===== src/rtl/text_render_seq.sv =====
// Character-cell text renderer: 80x30 cells of 8x16 glyphs on 640x480.
// Five-stage fixed-latency pipeline: text fetch, font fetch, pixel select.
module text_render_seq #(
  parameter int COLS         = 80,
  parameter int ROWS         = 30,
  parameter int TBUF_AW      = 12,
  parameter int FONT_AW      = 11,
  parameter int BLINK_FRAMES = 30
) (
  input  logic               clk_i,
  input  logic               rstn_i,
  input  logic [9:0]         hpos_i,
  input  logic [9:0]         vpos_i,
  input  logic               active_i,
  input  logic               frame_i,
  output logic [TBUF_AW-1:0] tbuf_addr_o,
  input  logic [7:0]         tbuf_data_i,
  output logic [FONT_AW-1:0] font_addr_o,
  input  logic [7:0]         font_data_i,
  input  logic               cursor_en_i,
  input  logic [6:0]         cursor_col_i,
  input  logic [4:0]         cursor_row_i,
  output logic               pixel_o,
  output logic               active_o
);

  localparam int BW = (BLINK_FRAMES > 1) ? $clog2(BLINK_FRAMES) : 1;

  logic [6:0]         col;
  logic [5:0]         row;
  logic [TBUF_AW-1:0] tbuf_addr_d, tbuf_addr_q;
  logic [FONT_AW-1:0] font_addr_d, font_addr_q;
  logic               cur_hit_d;
  logic [3:0]         act_q;
  logic [3:0]         cur_q;
  logic [3:0][2:0]    xbit_q;
  logic [1:0][3:0]    grow_q;
  logic [1:0]         inv_q;
  logic [BW-1:0]      cnt_d, cnt_q;
  logic               blink_d, blink_q;
  logic               pixel_d, pixel_q;
  logic               act_out_q;

  assign col = hpos_i[9:3];
  assign row = vpos_i[9:4];

  always_comb begin
    tbuf_addr_d = tbuf_addr_q;
    if (active_i)
      tbuf_addr_d = TBUF_AW'(row) * TBUF_AW'(COLS)
                  + TBUF_AW'(col);
  end

  assign cur_hit_d = cursor_en_i
                   & (col == cursor_col_i)
                   & (row == {1'b0, cursor_row_i})
                   & (vpos_i[3:0] >= 4'd14);

  // Bit 7 of the character is the inverse attribute, never a glyph bit.
  always_comb begin
    font_addr_d = font_addr_q;
    if (act_q[1])
      font_addr_d = FONT_AW'({tbuf_data_i[6:0], grow_q[1]});
  end

  always_comb begin
    cnt_d   = cnt_q;
    blink_d = blink_q;
    if (frame_i) begin
      if (cnt_q == BW'(BLINK_FRAMES - 1)) begin
        cnt_d   = '0;
        blink_d = ~blink_q;
      end else begin
        cnt_d = cnt_q + 1'b1;
      end
    end
  end

  assign pixel_d = act_q[3]
                 & (font_data_i[xbit_q[3]]
                    ^ inv_q[1]
                    ^ (cur_q[3] & blink_q));

  always_ff @(posedge clk_i or negedge rstn_i) begin
    if (!rstn_i) begin
      tbuf_addr_q <= '0;
      font_addr_q <= '0;
      act_q       <= '0;
      cur_q       <= '0;
      xbit_q      <= '0;
      grow_q      <= '0;
      inv_q       <= '0;
      cnt_q       <= '0;
      blink_q     <= 1'b0;
      pixel_q     <= 1'b0;
      act_out_q   <= 1'b0;
    end else begin
      tbuf_addr_q <= tbuf_addr_d;
      font_addr_q <= font_addr_d;
      act_q       <= {act_q[2:0], active_i};
      cur_q       <= {cur_q[2:0], cur_hit_d};
      xbit_q      <= {xbit_q[2:0], hpos_i[2:0]};
      grow_q      <= {grow_q[0], vpos_i[3:0]};
      inv_q       <= {inv_q[0], tbuf_data_i[7] & act_q[1]};
      cnt_q       <= cnt_d;
      blink_q     <= blink_d;
      pixel_q     <= pixel_d;
      act_out_q   <= act_q[3];
    end
  end

  assign tbuf_addr_o = tbuf_addr_q;
  assign font_addr_o = font_addr_q;
  assign pixel_o     = pixel_q;
  assign active_o    = act_out_q;

endmodule


===== config.mk =====
export PLATFORM = ihp-sg13g2
export DESIGN_NAME = text_render_seq
export DESIGN_NICKNAME = d
export VERILOG_FILES = /design/src/rtl/text_render_seq.sv
export SDC_FILE = /design/constraint.sdc
export NUM_CORES = 1
export LEC_CHECK = 0
export BUFFER_PORTS_ARGS = -buffer_cell sg13g2_buf_4
export CAP_MARGIN = 5
export CORE_ASPECT_RATIO = 1.75
export CORE_MARGIN = 20
export CORE_UTILIZATION = 45
export DETAILED_ROUTE_END_ITERATION = 7
export HOLD_SLACK_MARGIN = 0.05
export PLACE_DENSITY = 0.72
export SKIP_LAST_GASP = 1
export SLEW_MARGIN = 20
export SYNTH_ARGS = -nofsm -noshare
export SYNTH_HDL_FRONTEND = slang
export SYNTH_SLANG_ARGS = --single-unit

===== constraint.sdc =====
create_clock -name clk_i -period 1.47 [get_ports clk_i]
set_input_delay 0.294 -clock clk_i [delete_from_list [all_inputs] [get_ports clk_i]]
set_output_delay 0.294 -clock clk_i [all_outputs]
set_load 0.02 [all_outputs]

==> results of run 1 <==
## placed cells by master, fill, tap and decap left out, types with 7 or more instances in the layout
cell	Yosys	final
sg13g2_inv_1	9	12
sg13g2_mux2_1	19	19
sg13g2_xnor2_1	15	15
sg13g2_xor2_1	16	16
sg13g2_buf_8	2	16
sg13g2_a21oi_1	10	10
sg13g2_buf_4	1	79
sg13g2_dlygate4sd3_1	0	7
sg13g2_buf_1	3	22
sg13g2_nand2_1	15	15
sg13g2_o21ai_1	17	17
sg13g2_dfrbpq_1	61	61
sg13g2_nand3_1	8	8
sg13g2_nor2_1	8	8
## metal layers
| metal | vias to the layer above | routed length, um | global-route usage, % |
|---|---|---|---|
| Metal2 | 846 | 5340 | 17.0 |
| Metal4 | 0 | 358 | 0.213 |
| Metal5 | - | 0 | 0 |
| Metal1 | 1090 | - | - |
| Metal3 | 47 | 3630 | 8.42 |
## worst register-to-register path: cells and delay by family (launching register included)
family | cells | stage delay, ns
muxes | 2 | 0.40
and+or+nand+nor | 1 | 0.09
xor gates and xnor gates | 1 | 0.08
DFF | 1 | 0.23
## cell families (layout without fill, tap and decap cells)
family                    count (synthesis)  after routing  share of synthesized area (%)
AOI/OAI and AO/OA                        37             37                           7.37
xor gates and xnor gates                 31             31                           8.87
buffers and inverters                    22            141                           6.01
DFF                                      61             61                           58.9
muxes                                    21             21                           8.30
and+or+nand+nor                          60             60                           10.5
## through the flow
stage | cells | hold WS [ns] | power [mW]
after floorplan | 232 | 0.184 | 2.85
after global placement | 324 | 0.184 | 3.12
after detailed placement | 324 | 0.184 | 3.13
after CTS | 348 | 0.0562 | 4.41
after global routing | 351 | 0.0945 | 4.55
final | 351 | 0.117 | 4.38
## registers in the layout, summed over array words and instances, names as in the netlist
register,flops
cnt_q,5
pixel_o,1
act_q,4
xbit_q,12
cur_q,4
font_addr_o,11
blink_q,1
tbuf_addr_o,12
grow_q,8
active_o,1
inv_q,2
## report_power, final
part | switching [mW] | internal, mW | total, mW
clock network | 0.439 | 0.823 | 1.26
registers | 0.0923 | 2.45 | 2.54
logic | 0.262 | 0.314 | 0.576
## layout make-up
| cell class | instances | area, um^2 | share of cell area (%) |
|---|---|---|---|
| inverter | 9 | 49.0 | 0.734 |
| timing repair buffer | 112 | 1450 | 21.7 |
| sequential | 61 | 2990 | 44.8 |
| clock inverter | 3 | 16.3 | 0.245 |
| clock buffer | 17 | 392 | 5.87 |
| multi-input combinational | 149 | 1780 | 26.6 |
## synthesized netlist by cell type
library cell / number / area [um^2]
sg13g2_dfrbpq_1: 61 / 2990
sg13g2_mux2_1: 19 / 345
sg13g2_o21ai_1: 17 / 154
sg13g2_xor2_1: 16 / 232
sg13g2_nand2_1: 15 / 109
sg13g2_xnor2_1: 15 / 218
sg13g2_a21oi_1: 10 / 90.7
sg13g2_inv_1: 9 / 49.0
sg13g2_nand3_1: 8 / 72.6
sg13g2_nor2_1: 8 / 58.1
sg13g2_and2_1: 5 / 45.4
sg13g2_nor3_1: 5 / 45.4
sg13g2_a221oi_1: 4 / 58.1
sg13g2_buf_2: 4 / 36.3
sg13g2_nand2b_1: 4 / 36.3
sg13g2_nand4_1: 4 / 43.5
sg13g2_a21o_1: 3 / 38.1
sg13g2_a22oi_1: 3 / 32.5
sg13g2_buf_1: 3 / 21.8
sg13g2_buf_16: 3 / 136
sg13g2_nor4_1: 3 / 32.7
sg13g2_and3_1: 2 / 25.4
sg13g2_buf_8: 2 / 47.2
sg13g2_mux4_1: 2 / 76.2
sg13g2_nand3b_1: 2 / 25.4
sg13g2_or2_2: 2 / 21.8
sg13g2_buf_4: 1 / 14.5
sg13g2_nor2b_1: 1 / 9.07
sg13g2_or2_1: 1 / 9.07
## how the worst max path moves through the flow
stage,end,slack (ns),cells past startpoint,from
floorplan,tbuf_addr_o[10],0.30,7,vpos_i[6]
global placement,tbuf_addr_o[9],0.15,8,hpos_i[8]
detailed placement,tbuf_addr_o[10],0.12,8,vpos_i[5]
CTS,tbuf_addr_o[9],0.46,8,hpos_i[8]
global route,tbuf_addr_o[9],0.38,8,hpos_i[8]
finish,tbuf_addr_o[9],0.43,8,hpos_i[8]
==> results list, run 1 <==
* Result of the run: finished, violations left
* TritonCTS Buffers: 17
- 78 I/O pins were placed.
* Class of the most critical hold timing path: primary input to flop
* Share of final-layout standard cells stronger than drive strength 1: 29.1%
- Required time of the critical path: 1.68 ns
- Max Root-Sink Buffers: 2
* Synthesized instance count: 232
- Once the clock tree was built, the resizer swapped 0 gates to a different size.
- Shortest period the worst path allows: 1.04 ns
- Overall die area: 21,700 um^2
* Total Routed Length: 9.33 mm
* DRC violations left: 0
* Count of buffer and inverter cells on the critical path: 2
* Worst path slowest cell: sg13g2_a221oi_1
- CP top delay family: compound AO/OA/AOI/OAI gates
* Count of input and output buffers: 77
* Post-DP Area: 6150 um^2
- Leftover overflow at the end of global routing: 0
- The worst register-to-register path ends at pixel_o.
- Number of global-route vias before repair: 2,040
- Worst-case headroom to the max-slew limit: 89.5%
* Final max-slew violation count: 0
- Slowest Stage Delay on Critical Path: 0.24 ns
- The path with the worst hold slack has its endpoint at inv_q[0].
- Initial core utilization: 46.8%
- Once layout is done, the placed cells without fillers occupy 6680 um^2.
* Cell leakage power: 316 nW
- Origin of the critical flop-to-flop path: xbit_q[11]
- The die is 120 um wide.
- The worst-case IR drop observed on VDD is 3.12 mV.
- Arrival time reported for the critical path endpoint: 1.25 ns
* RSZ-0062 raised after global routing: false
- Post-route setup slack: 0.429 ns
* H-tree lvl count: 4
- The synthesized design contains 61 register bits.
- Critical Setup Path Class: primary input to flop
- DRC marker count from the first detailed-route iteration: 82
* Top achievable clock speed: 0.961 GHz
- The detailed router placed 1,983 vias in this run.
- Synth Net Count: 285
- Total of fill cells in the finished design: 551
* Post-synthesis sequential area ratio: 58.9%
* Core ar.: 10,800 um^2
- CP Capture Type: flop
- From bottom edge to top edge, the die measures 180 um.
- Worst setup SP type: primary input
- First-pass GRT wire length: 14.1 mm
- Final #Nets: 403
* Final worst path period share: 70.8%
* GRT Resource Usage Total: 6.17%
- After clock tree synthesis, the flow added hold-fix buffers numbering 4.
* Clock sink count: 61
- Cell repeated most along the worst path: sg13g2_a221oi_1
- Power density over the cells: 656 nW/um^2
- Row count: 36
- Failing checks: max-fanout violations
- Diode count: 0
- For the pin with the worst max-slew slack, the measured transition is 0.264 ns.
* Worst reg2reg path depth: 4
- HPWL reported at the end of detailed placement: 7.53 mm
* Average cell area after synthesis: 21.9 um^2
- Setup slack on the worst reg-to-reg path comes out at 0.55 ns.
* Maximum number of pins on one net before global-route repair: 17
- Hold Violations, Final: 0
- Min-Delay Startpoint: tbuf_data_i[7]
* Number of tap instances: 0
- Critical-path cell list: buf_4 > buf_1 > nand2_1 > a221oi_1 > nor2_1 > a221oi_1 > a221oi_1 > nand2b_1
- Along the worst hold path, the cell count comes to 2.
- After clock tree synthesis, the clock-pin slew on the worst setup and hold paths is 0.03 ns.
* Post-Syn Area: 5070 um^2
- Total setup buffers inserted after CTS: 0
* CP Max Fanout: 7
- Clock tree synthesis selected as its root buffer the cell sg13g2_buf_4.
- At the end of routability-driven placement, the weighted congestion stood at 0.544.
* Dpl ws: 0.118 ns
- First-pass iteration count of the detailed router: 4
- Using the TritonRoute via totals, the vias-per-cell ratio works out to 5.65.
- Across the routed clock network, the largest skew measured is 0.00400 ns.
- Once detail routing completed, the nets flagged for antenna violations numbered 0.
- Total of endpoints with negative setup slack in the final report: 0
- Relative to the synthesized area, the layout overhead comes to 31.6%.
- Clock latency on the worst-skew pair, taken at its later pin, is 0.33 ns.
* TritonCTS clock tree: done
- Distinct cell type count of the synthesized netlist: 29
* Warning count from the yosys run: 1
- Utilization after layout: 61.6%
- Dividing the detail-routed wire length by the instance count gives 26.6 um.
* Setup Total Neg Slack: 0 ns
- Max-fanout violation count: 1
- Max-cap violations in this run came to 0.
- Antenna violations before repair: 0
Power figures use the tool's default switching activity.
==> run 2: changes to the inputs <==
--- a/config.mk
+++ b/config.mk
@@ -5,6 +5,7 @@
 export SDC_FILE = /design/constraint.sdc
 export NUM_CORES = 1
 export LEC_CHECK = 0
+export ABC_AREA = 1
 export BUFFER_PORTS_ARGS = -buffer_cell sg13g2_buf_4
 export CAP_MARGIN = 5
 export CORE_ASPECT_RATIO = 1.75
==> constraint.sdc (replaced) <==
create_clock -name clk_i -period 1.09 [get_ports clk_i]
set_input_delay 0.218 -clock clk_i [delete_from_list [all_inputs] [get_ports clk_i]]
set_output_delay 0.218 -clock clk_i [all_outputs]
set_load 0.02 [all_outputs]
==> run 2 against run 1 <==
  * The flow still finishes with violations (max-fanout violations)
  * Critical path depth down 2
  * Design area is 1.6% higher
  * Core utilization rose by 4.8 points
  * Global-route usage grew 0.20 points
  * Largest power group unchanged
==> results list, run 2 <==
- The flow ran to the end, but the final reports show violations.
- Failing checks: max-fanout violations
* Largest family of logic cells by synthesized area: simple AND/OR/NAND/NOR gates
- The synthesized area divided by synthesized cell count came to 18.7 um^2 (-14%).
* Slowest Stage Delay on Critical Path: 0.35 ns (+0.11 ns)
- Required time of the critical path: 1.29 ns (-0.39 ns)
- Critical Setup Path Class: primary input to flop
- Number of global-route vias before repair: 2,154 (+5.6%)
- Clock root buffer master: sg13g2_buf_4
- The number of ports placed on the die boundary was 78 (unchanged).
- Maxcap violations: 0 (unchanged)
* Compound-gate portion of the synthesized area: 6.39% (-0.98 points)
* Post-synthesis sequential area ratio: 62.7% (+3.8 points)
- The worst-case clock buffer depth is 2 (unchanged).
- In this design, the critical path's most frequently occurring cell is sg13g2_nand2_1.
* Final max-slew violation count: 0 (unchanged)
* Register bit total from synthesis: 61 (unchanged)
- The library cells used most frequently in the layout, excluding fill and tap cells, are 78 x sg13g2_buf_4, 61 x sg13g2_dfrbpq_1, 45 x sg13g2_buf_1, 44 x sg13g2_inv_1, 30 x sg13g2_nand2_1.
- The xor/xnor cell area share of the yosys netlist was 5.18% (-3.7 points).
- The detailed placer's ending HPWL came to 7.38 mm (-1.9%).
* Post-DP Area: 6220 um^2 (+1.2%)
- The first-pass GRT wire length is 14.1 mm (about the same).
- Dominant register cell in the synthesized netlist: sg13g2_dfrbpq_1
- The area growth from synthesis to layout is 42.3%.
- Diode count: 0 (unchanged)
- Largest cells by area after synthesis: sg13g2_dfrbpq_1 63%, sg13g2_mux2_1 4.9%, sg13g2_inv_1 4.7%
- The signal on the critical path passes through dlygate4sd3_1 > buf_4 > nand2_1 > nor4_1 > nand2_1 > xnor2_1.
* Distinct cell type count of the synthesized netlist: 23 (-21%)
- The cell area power density came to 865 nW/um^2 (+32%).
- CP top delay family: simple AND/OR/NAND/NOR gates
- The worst hold slack after final layout is 0.0837 ns (-0.0336 ns).
* Number of tap instances: 0 (unchanged)
* Synth Net Count: 308 (+8.1%)
- First-pass iteration count of the detailed router: 4 (unchanged)
- The total congestion overflow after global routing was 0 (unchanged).
* Worst-case headroom to the max-slew limit: 90.8% (+1.3 points)
* Row count: 35 (-2.8%)
- Clock slew at reported path FFs: 0.03 ns (about the same)
- Later-pin clock latency in the skew report: 0.32 ns (about the same)
- The area fraction of the dominant cell type after synthesis is 62.7% (+3.8 points).
- Count of input and output buffers: 77 (unchanged)
* Share of final-layout standard cells stronger than drive strength 1: 26.8% (-2.3 points)
- The height of the die was 176 um (-2.4%).
- The setup TNS came to 0 ns (unchanged).
- Slew at the pin closest to its max-slew limit: 0.232 ns (-0.0321 ns)
* Total power: 5.86 mW (+34%)
* DRC marker count from the first detailed-route iteration: 82 (unchanged)
* Horizontal extent of the die: 118 um (-2.0%)
- For this run, the top clock speed supported by timing is 0.977 GHz.
- Peak VDD IR: 6.71 mV (+110%)
* Initial core utilization: 46.6% (-0.15 points)
- Total of endpoints with negative setup slack in the final report: 0 (unchanged)
* Cell leakage power: 269 nW (-15%)
* Count of buffer and inverter cells on the critical path: 2 (unchanged)
- Core ar.: 10,200 um^2 (-5.7%)
* CP Capture Type: flop
- Detail-routed via count per cell: 5.12 (-9.4%)
- The library cell used most frequently in the layout, excluding fill and tap cells, is sg13g2_buf_4.
- Worst setup SP type: primary input
* Antenna violations before repair: 0 (unchanged)
* RSZ-0062 raised after global routing: false
- Clock sink count: 61 (unchanged)
* Wire per inst: 22.3 um (-16%)
- The number of hold violations in the final report was 0 (unchanged).
* Count leader, synth: sg13g2_dfrbpq_1
* Post-route cell area: 6780 um^2 (+1.6%)
- Total Routed Length: 9.09 mm (-2.6%)
- TritonCTS built the clock tree.
* Synthesized instance count: 255 (+9.9%)
* DR vias: 2,084 (+5.1%)
* CP Max Fanout: 3 (-4)
- The total die area is 20,700 um^2 (-4.4%).
- Post-Syn Area: 4770 um^2 (-6.0%)
* Maximum number of pins on one net before global-route repair: 17 (unchanged)
- DRC violations left: 0 (unchanged)
- The data arrival time at the worst-slack endpoint came to 1.23 ns (-0.02 ns).
* H-tree lvl count: 4 (unchanged)
- Class of the most critical hold timing path: primary input to flop
- GRT Resource Usage Total: 6.37% (+0.20 points)
* Final #Nets: 459 (+14%)
- Dividing the final minimum period by the clock period gives 93.9%.
* Cell type with the highest aggregate area in the netlist: sg13g2_dfrbpq_1
- Most frequent cells after synthesis: 61 x sg13g2_dfrbpq_1, 41 x sg13g2_inv_1, 30 x sg13g2_nand2_1, 14 x sg13g2_a21oi_1, 14 x sg13g2_nor2_1
- The basic-gate share of the synthesized area counting and, or, nand and nor cells is 15.5% (+4.9 points).
- The clock period could shrink to 1.02 ns.
- Final weighted congestion in routability-driven placement: 0.575 (+5.8%)
- The number of CTS-inserted buffers was 17 (unchanged).
- Warning count from the yosys run: 1 (unchanged)
- On the critical path, the stage with the largest delay is an instance of sg13g2_dlygate4sd3_1.
- Max-fanout violation count: 1 (unchanged)
- Number of nets still failing antenna checks after routing: 0 (unchanged)
- The cell count after placement was 378 (+17%).
- Multiplexer fraction of the synthesized cell area: 4.95% (-3.4 points)
- The post-route non-filler standard cell count came to 407 (+16%).
* Final worst clock skew: 0.00315 ns (-0.000843 ns)
==> run 2: cell types whose count changed after synthesis, sizes merged, moves of 6 or more <==
cell,previous run,this run
buf,13,3
mux2,19,13
nand2,15,38
xor2,16,5
nor2,8,15
inv,9,42
==> run 2: cell families (layout without fill, tap and decap cells) <==
| family | after synthesis | after routing |
|---|---|---|
| buf+inv | 45 | 197 |
| mux | 13 | 13 |
| flops | 61 | 61 |
| simple gates | 87 | 87 |
| compound gates | 32 | 32 |
| xor+xnor | 17 | 17 |
==> run 2: routing by layer <==
metal   up-vias  global-route usage, %  wire length (um)
Metal1     1172                      -                 -
Metal2      884                   17.9              5320
Metal3       28                   8.46              3560
Metal4        0                  0.413               204
Metal5        -                      0                 0
==> run 2: worst min-delay path, delay by kind of cell <==
family,cells,cell delay (ns)
buffers and inverters,2,0.10
AO/OA/AOI/OAI,1,0.05
==> run 2: repair_timing <==
| item | in CTS | in global routing |
|---|---|---|
| endpoints found under the hold margin | 9 | 0 |
| endpoints found under the setup margin | 0 | 1 |
| hold buffers | 9 | 0 |
| resized for setup | 0 | 1 |
| setup buffers | 0 | 0 |
==> run 2: per-stage QoR <==
step | setup WS, ns | util, %
2_1_floorplan | 0.0325 | -
6_report | 0.0660 | 66.3
4_1_cts | 0.0654 | 66.3
5_1_grt | 0.0168 | 66.3
3_5_place_dp | -0.145 | 60.9
3_3_place_gp | -0.0995 | 60.9
==> run 2: report_power, final <==
group          internal, mW  total (mW)  switching (mW)
Sequential             3.30        3.38          0.0798
Combinational         0.408       0.779           0.372
Clock                  1.11        1.70           0.592
Total                  4.82        5.86            1.04
==> run 2: area by class of cell <==
type                            instances  area, um^2
Clock inverter                          3        16.3
Sequential cell                        61        2990
Multi-Input combinational cell        149        1530
Inverter                               42         230
Timing Repair Buffer                  135        1630
Clock buffer                           17         392
Fill cell                             504        3440
==> run 2: worst paths after layout <==
| kind | start | to | slack, ns | depth (start not counted) |
|---|---|---|---|---|
| worst max-delay path | frame_i | blink_q | 0.07 | 6 |
| worst min-delay path | hpos_i[3] | tbuf_addr_o[0] | 0.08 | 3 |
| worst max register to register | xbit_q[11] | pixel_o | 0.21 | 7 |
| worst min register to register | grow_q[2] | grow_q[6] | 0.19 | 0 |
| max in group asynchronous | rstn_i | act_q[1] | 0.68 | 3 |
| min in group asynchronous | rstn_i | pixel_o | 0.20 | 2 |
==> run 3: changes to the inputs <==
--- a/config.mk
+++ b/config.mk
@@ -11,6 +11,7 @@
 export CORE_ASPECT_RATIO = 1.75
 export CORE_MARGIN = 20
 export CORE_UTILIZATION = 45
+export CTS_BUF_LIST = sg13g2_buf_4 sg13g2_buf_8 sg13g2_buf_16
 export DETAILED_ROUTE_END_ITERATION = 7
 export HOLD_SLACK_MARGIN = 0.05
 export PLACE_DENSITY = 0.72
==> run 3 against run 2 <==
  * The run still ends with max-fanout violations unresolved
  * Register-to-register slack got worse by 0.02 ns
  * Clock-buffer cell count is the same
  * Power grew 23%
  * Sequential share of layout area down 4.6 points
==> results list, run 3 (synthesis results as in run 2) <==
- The run finished, with violations left.
* Failing checks: max-fanout violations
- The placer's final routability congestion estimate is 0.575 (unchanged).
- DRC marker count from the first detailed-route iteration: 122 (+49%)
- Overall die area: 20,700 um^2 (unchanged)
- TritonCTS built the clock tree.
- Most common library cell in the layout ignoring fill and taps: sg13g2_buf_4
- First-pass GRT wire length: 15.3 mm (+8.6%)
* Final #Nets: 486 (+5.9%)
- Detail-routed via count per cell: 5.16 (+0.84%)
* Share of final-layout standard cells stronger than drive strength 1: 25.3% (-1.4 points)
- Arrival time reported for the critical path endpoint: 1.37 ns (+0.14 ns)
- CP Capture Type: flop
* Hold Worst Slack: 0.0750 ns (-0.00864 ns)
* Power density over the cells: 957 nW/um^2 (+11%)
- TritonCTS Buffers: 17 (unchanged)
- The post-route core utilization was 74.0% (+7.7 points).
* Antenna violations before repair: 0 (unchanged)
* Class of the most critical hold timing path: primary input to asynchronous set/reset pin
- The row count is 35 (unchanged).
- The required arrival time at the worst endpoint came to 1.40 ns (+0.11 ns).
- The well-tap cell count came to 0 (unchanged).
- Total of fill cells in the finished design: 416 (-17%)
- The flop-to-flop setup slack came to 0.19 ns (-0.02 ns).
- The antenna violation net count after detailed routing came to 0 (unchanged).
* Later-pin clock latency in the skew report: 0.44 ns (+0.12 ns)
* Total Routed Length: 10.0 mm (+11%)
- The highest clock rate came to 0.946 GHz (-3.1%).
- The max-cap violation count came to 0 (unchanged).
- Clock slew at reported path FFs: 0.03 ns (about the same)
* Final worst path period share: 97.0% (+3.0 points)
* Clock sink count: 61 (unchanged)
* RSZ-0062 raised after global routing: false
- Final worst clock skew: 0.00265 ns (-0.000499 ns)
* DR vias: 2,241 (+7.5%)
* Setup Total Neg Slack: 0 ns (unchanged)
- The number of inserted diodes was 0 (unchanged).
- Max Root-Sink Buffers: 2 (unchanged)
* Metal3 WL: 3.79 mm (+6.3%)
- Peak VDD IR: 7.13 mV (+6.4%)
* Slew at the pin closest to its max-slew limit: 0.318 ns (+0.0868 ns)
- The number of hold violations in the final report is 0 (unchanged).
* Wire per inst: 23.1 um (+3.7%)
- The post-layout minimum cycle time was 1.06 ns (+0.0332 ns).
* Layout overhead on the synthesized area: 58.8%
- Max-fanout violation count: 1 (unchanged)
- The detailed placer's ending HPWL is 7.38 mm (unchanged).
- Highest-count cells in the layout ignoring fill and taps: 78 x sg13g2_buf_4, 61 x sg13g2_dfrbpq_1, 45 x sg13g2_buf_1, 44 x sg13g2_inv_1, 35 x sg13g2_dlygate4sd3_1
- Cell leakage power: 246 nW (-8.6%)
- The initial cell density of the core came to 46.6% (unchanged).
- The number of iterations in the first detailed-routing pass was 5 (+1).
- Number of global-route vias before repair: 2,331 (+8.2%)
* Length of routed Metal4 wiring: 305 um (+50%)
* Final max-slew violation count: 0 (unchanged)
- Maximum number of pins on one net before global-route repair: 17 (unchanged)
- Total power: 7.24 mW (+23%)
- The number of design rule violations left after detail routing came to 0 (unchanged).
- CP Max Fanout: 2 (-1)
- The relative slew slack came to 87.3% (-3.5 points).
- Total of endpoints with negative setup slack in the final report: 0 (unchanged)
- The wire length the detailed router placed on Metal2 was 5.95 mm (+12%).
- Worst setup SP type: primary input
- The cell sitting at the root of the clock tree is a sg13g2_buf_4.
- The number of input and output port buffers inserted was 77 (unchanged).
- Height of the die: 176 um (unchanged)
- Core ar.: 10,200 um^2 (unchanged)
* Leftover overflow at the end of global routing: 0 (unchanged)
- The die boundary width is 118 um (unchanged).
- H-tree lvl count: 4 (unchanged)
* GRT Resource Usage Total: 6.84% (+0.47 points)
- Critical Setup Path Class: primary input to flop
* Ports placed on the boundary: 78 (unchanged)
## run 3: changes by cell type in the layout (fill, tap and decap cells not counted), sizes merged
cell | previous run | this run
buf | 143 | 144
dlygate4sd3 | 9 | 35
## run 3: where the power goes
group | switching, mW | internal, mW
sequential | 0.0809 | 3.30
clock | 0.768 | 2.24
combinational | 0.391 | 0.459
total | 1.24 | 6.00
## run 3: final timing paths
path,startpoint,to,depth (start not counted)
worst min-delay path,rstn_i,pixel_o,2
worst max-delay path,cursor_row_i[3],cur_q[0],7
max in group asynchronous,rstn_i,act_q[0],3
worst min register to register,grow_q[2],grow_q[6],0
min in group clk_i,cursor_col_i[1],cur_q[0],5
worst max register to register,cnt_q[0],cnt_q[4],6
## run 3: per-layer routing
layer   share of wire, %  global-route usage [%]  vias to the layer above
Metal1                 -                       -                     1233
Metal2                59                    19.4                      970
Metal3                38                    8.78                       38
Metal4               3.0                   0.665                        0
Metal5                 0                       0                        -
## run 3: layout make-up
class                           instances  area [um^2]  share of cell area (%)
Timing Repair Buffer                  162         2060                    27.2
Clock inverter                          3         16.3                   0.216
Inverter                               42          230                    3.04
Multi-Input combinational cell        149         1530                    20.2
Clock buffer                           17          740                    9.78
Sequential cell                        61         2990                    39.5
## run 3: per-stage QoR
| step | instance area (um^2) | setup slack (ns) | std cells |
|---|---|---|---|
| after floorplan | 4770 | 0.0325 | 255 |
| final | 7570 | 0.0328 | 434 |
| after CTS | 7520 | 0.0292 | 431 |
| after detailed placement | 6220 | -0.145 | 378 |
| after global routing | 7570 | 0.00376 | 434 |
| after global placement | 6220 | -0.0995 | 378 |
## run 3: critical path, cell delays in order
cell,delay [ns]
sg13g2_dlygate4sd3_1,0.35
sg13g2_buf_4,0.09
sg13g2_inv_1,0.03
sg13g2_a22oi_1,0.06
sg13g2_dlygate4sd3_1,0.39
sg13g2_nand4_1,0.12
sg13g2_nor3_1,0.10
## run 3: timing repair
item | CTS | global route
resized for setup | 0 | 2
hold buffers | 33 | 4
endpoints found under the hold margin | 25 | 1
endpoints found under the setup margin | 0 | 4
setup buffers | 0 | 1
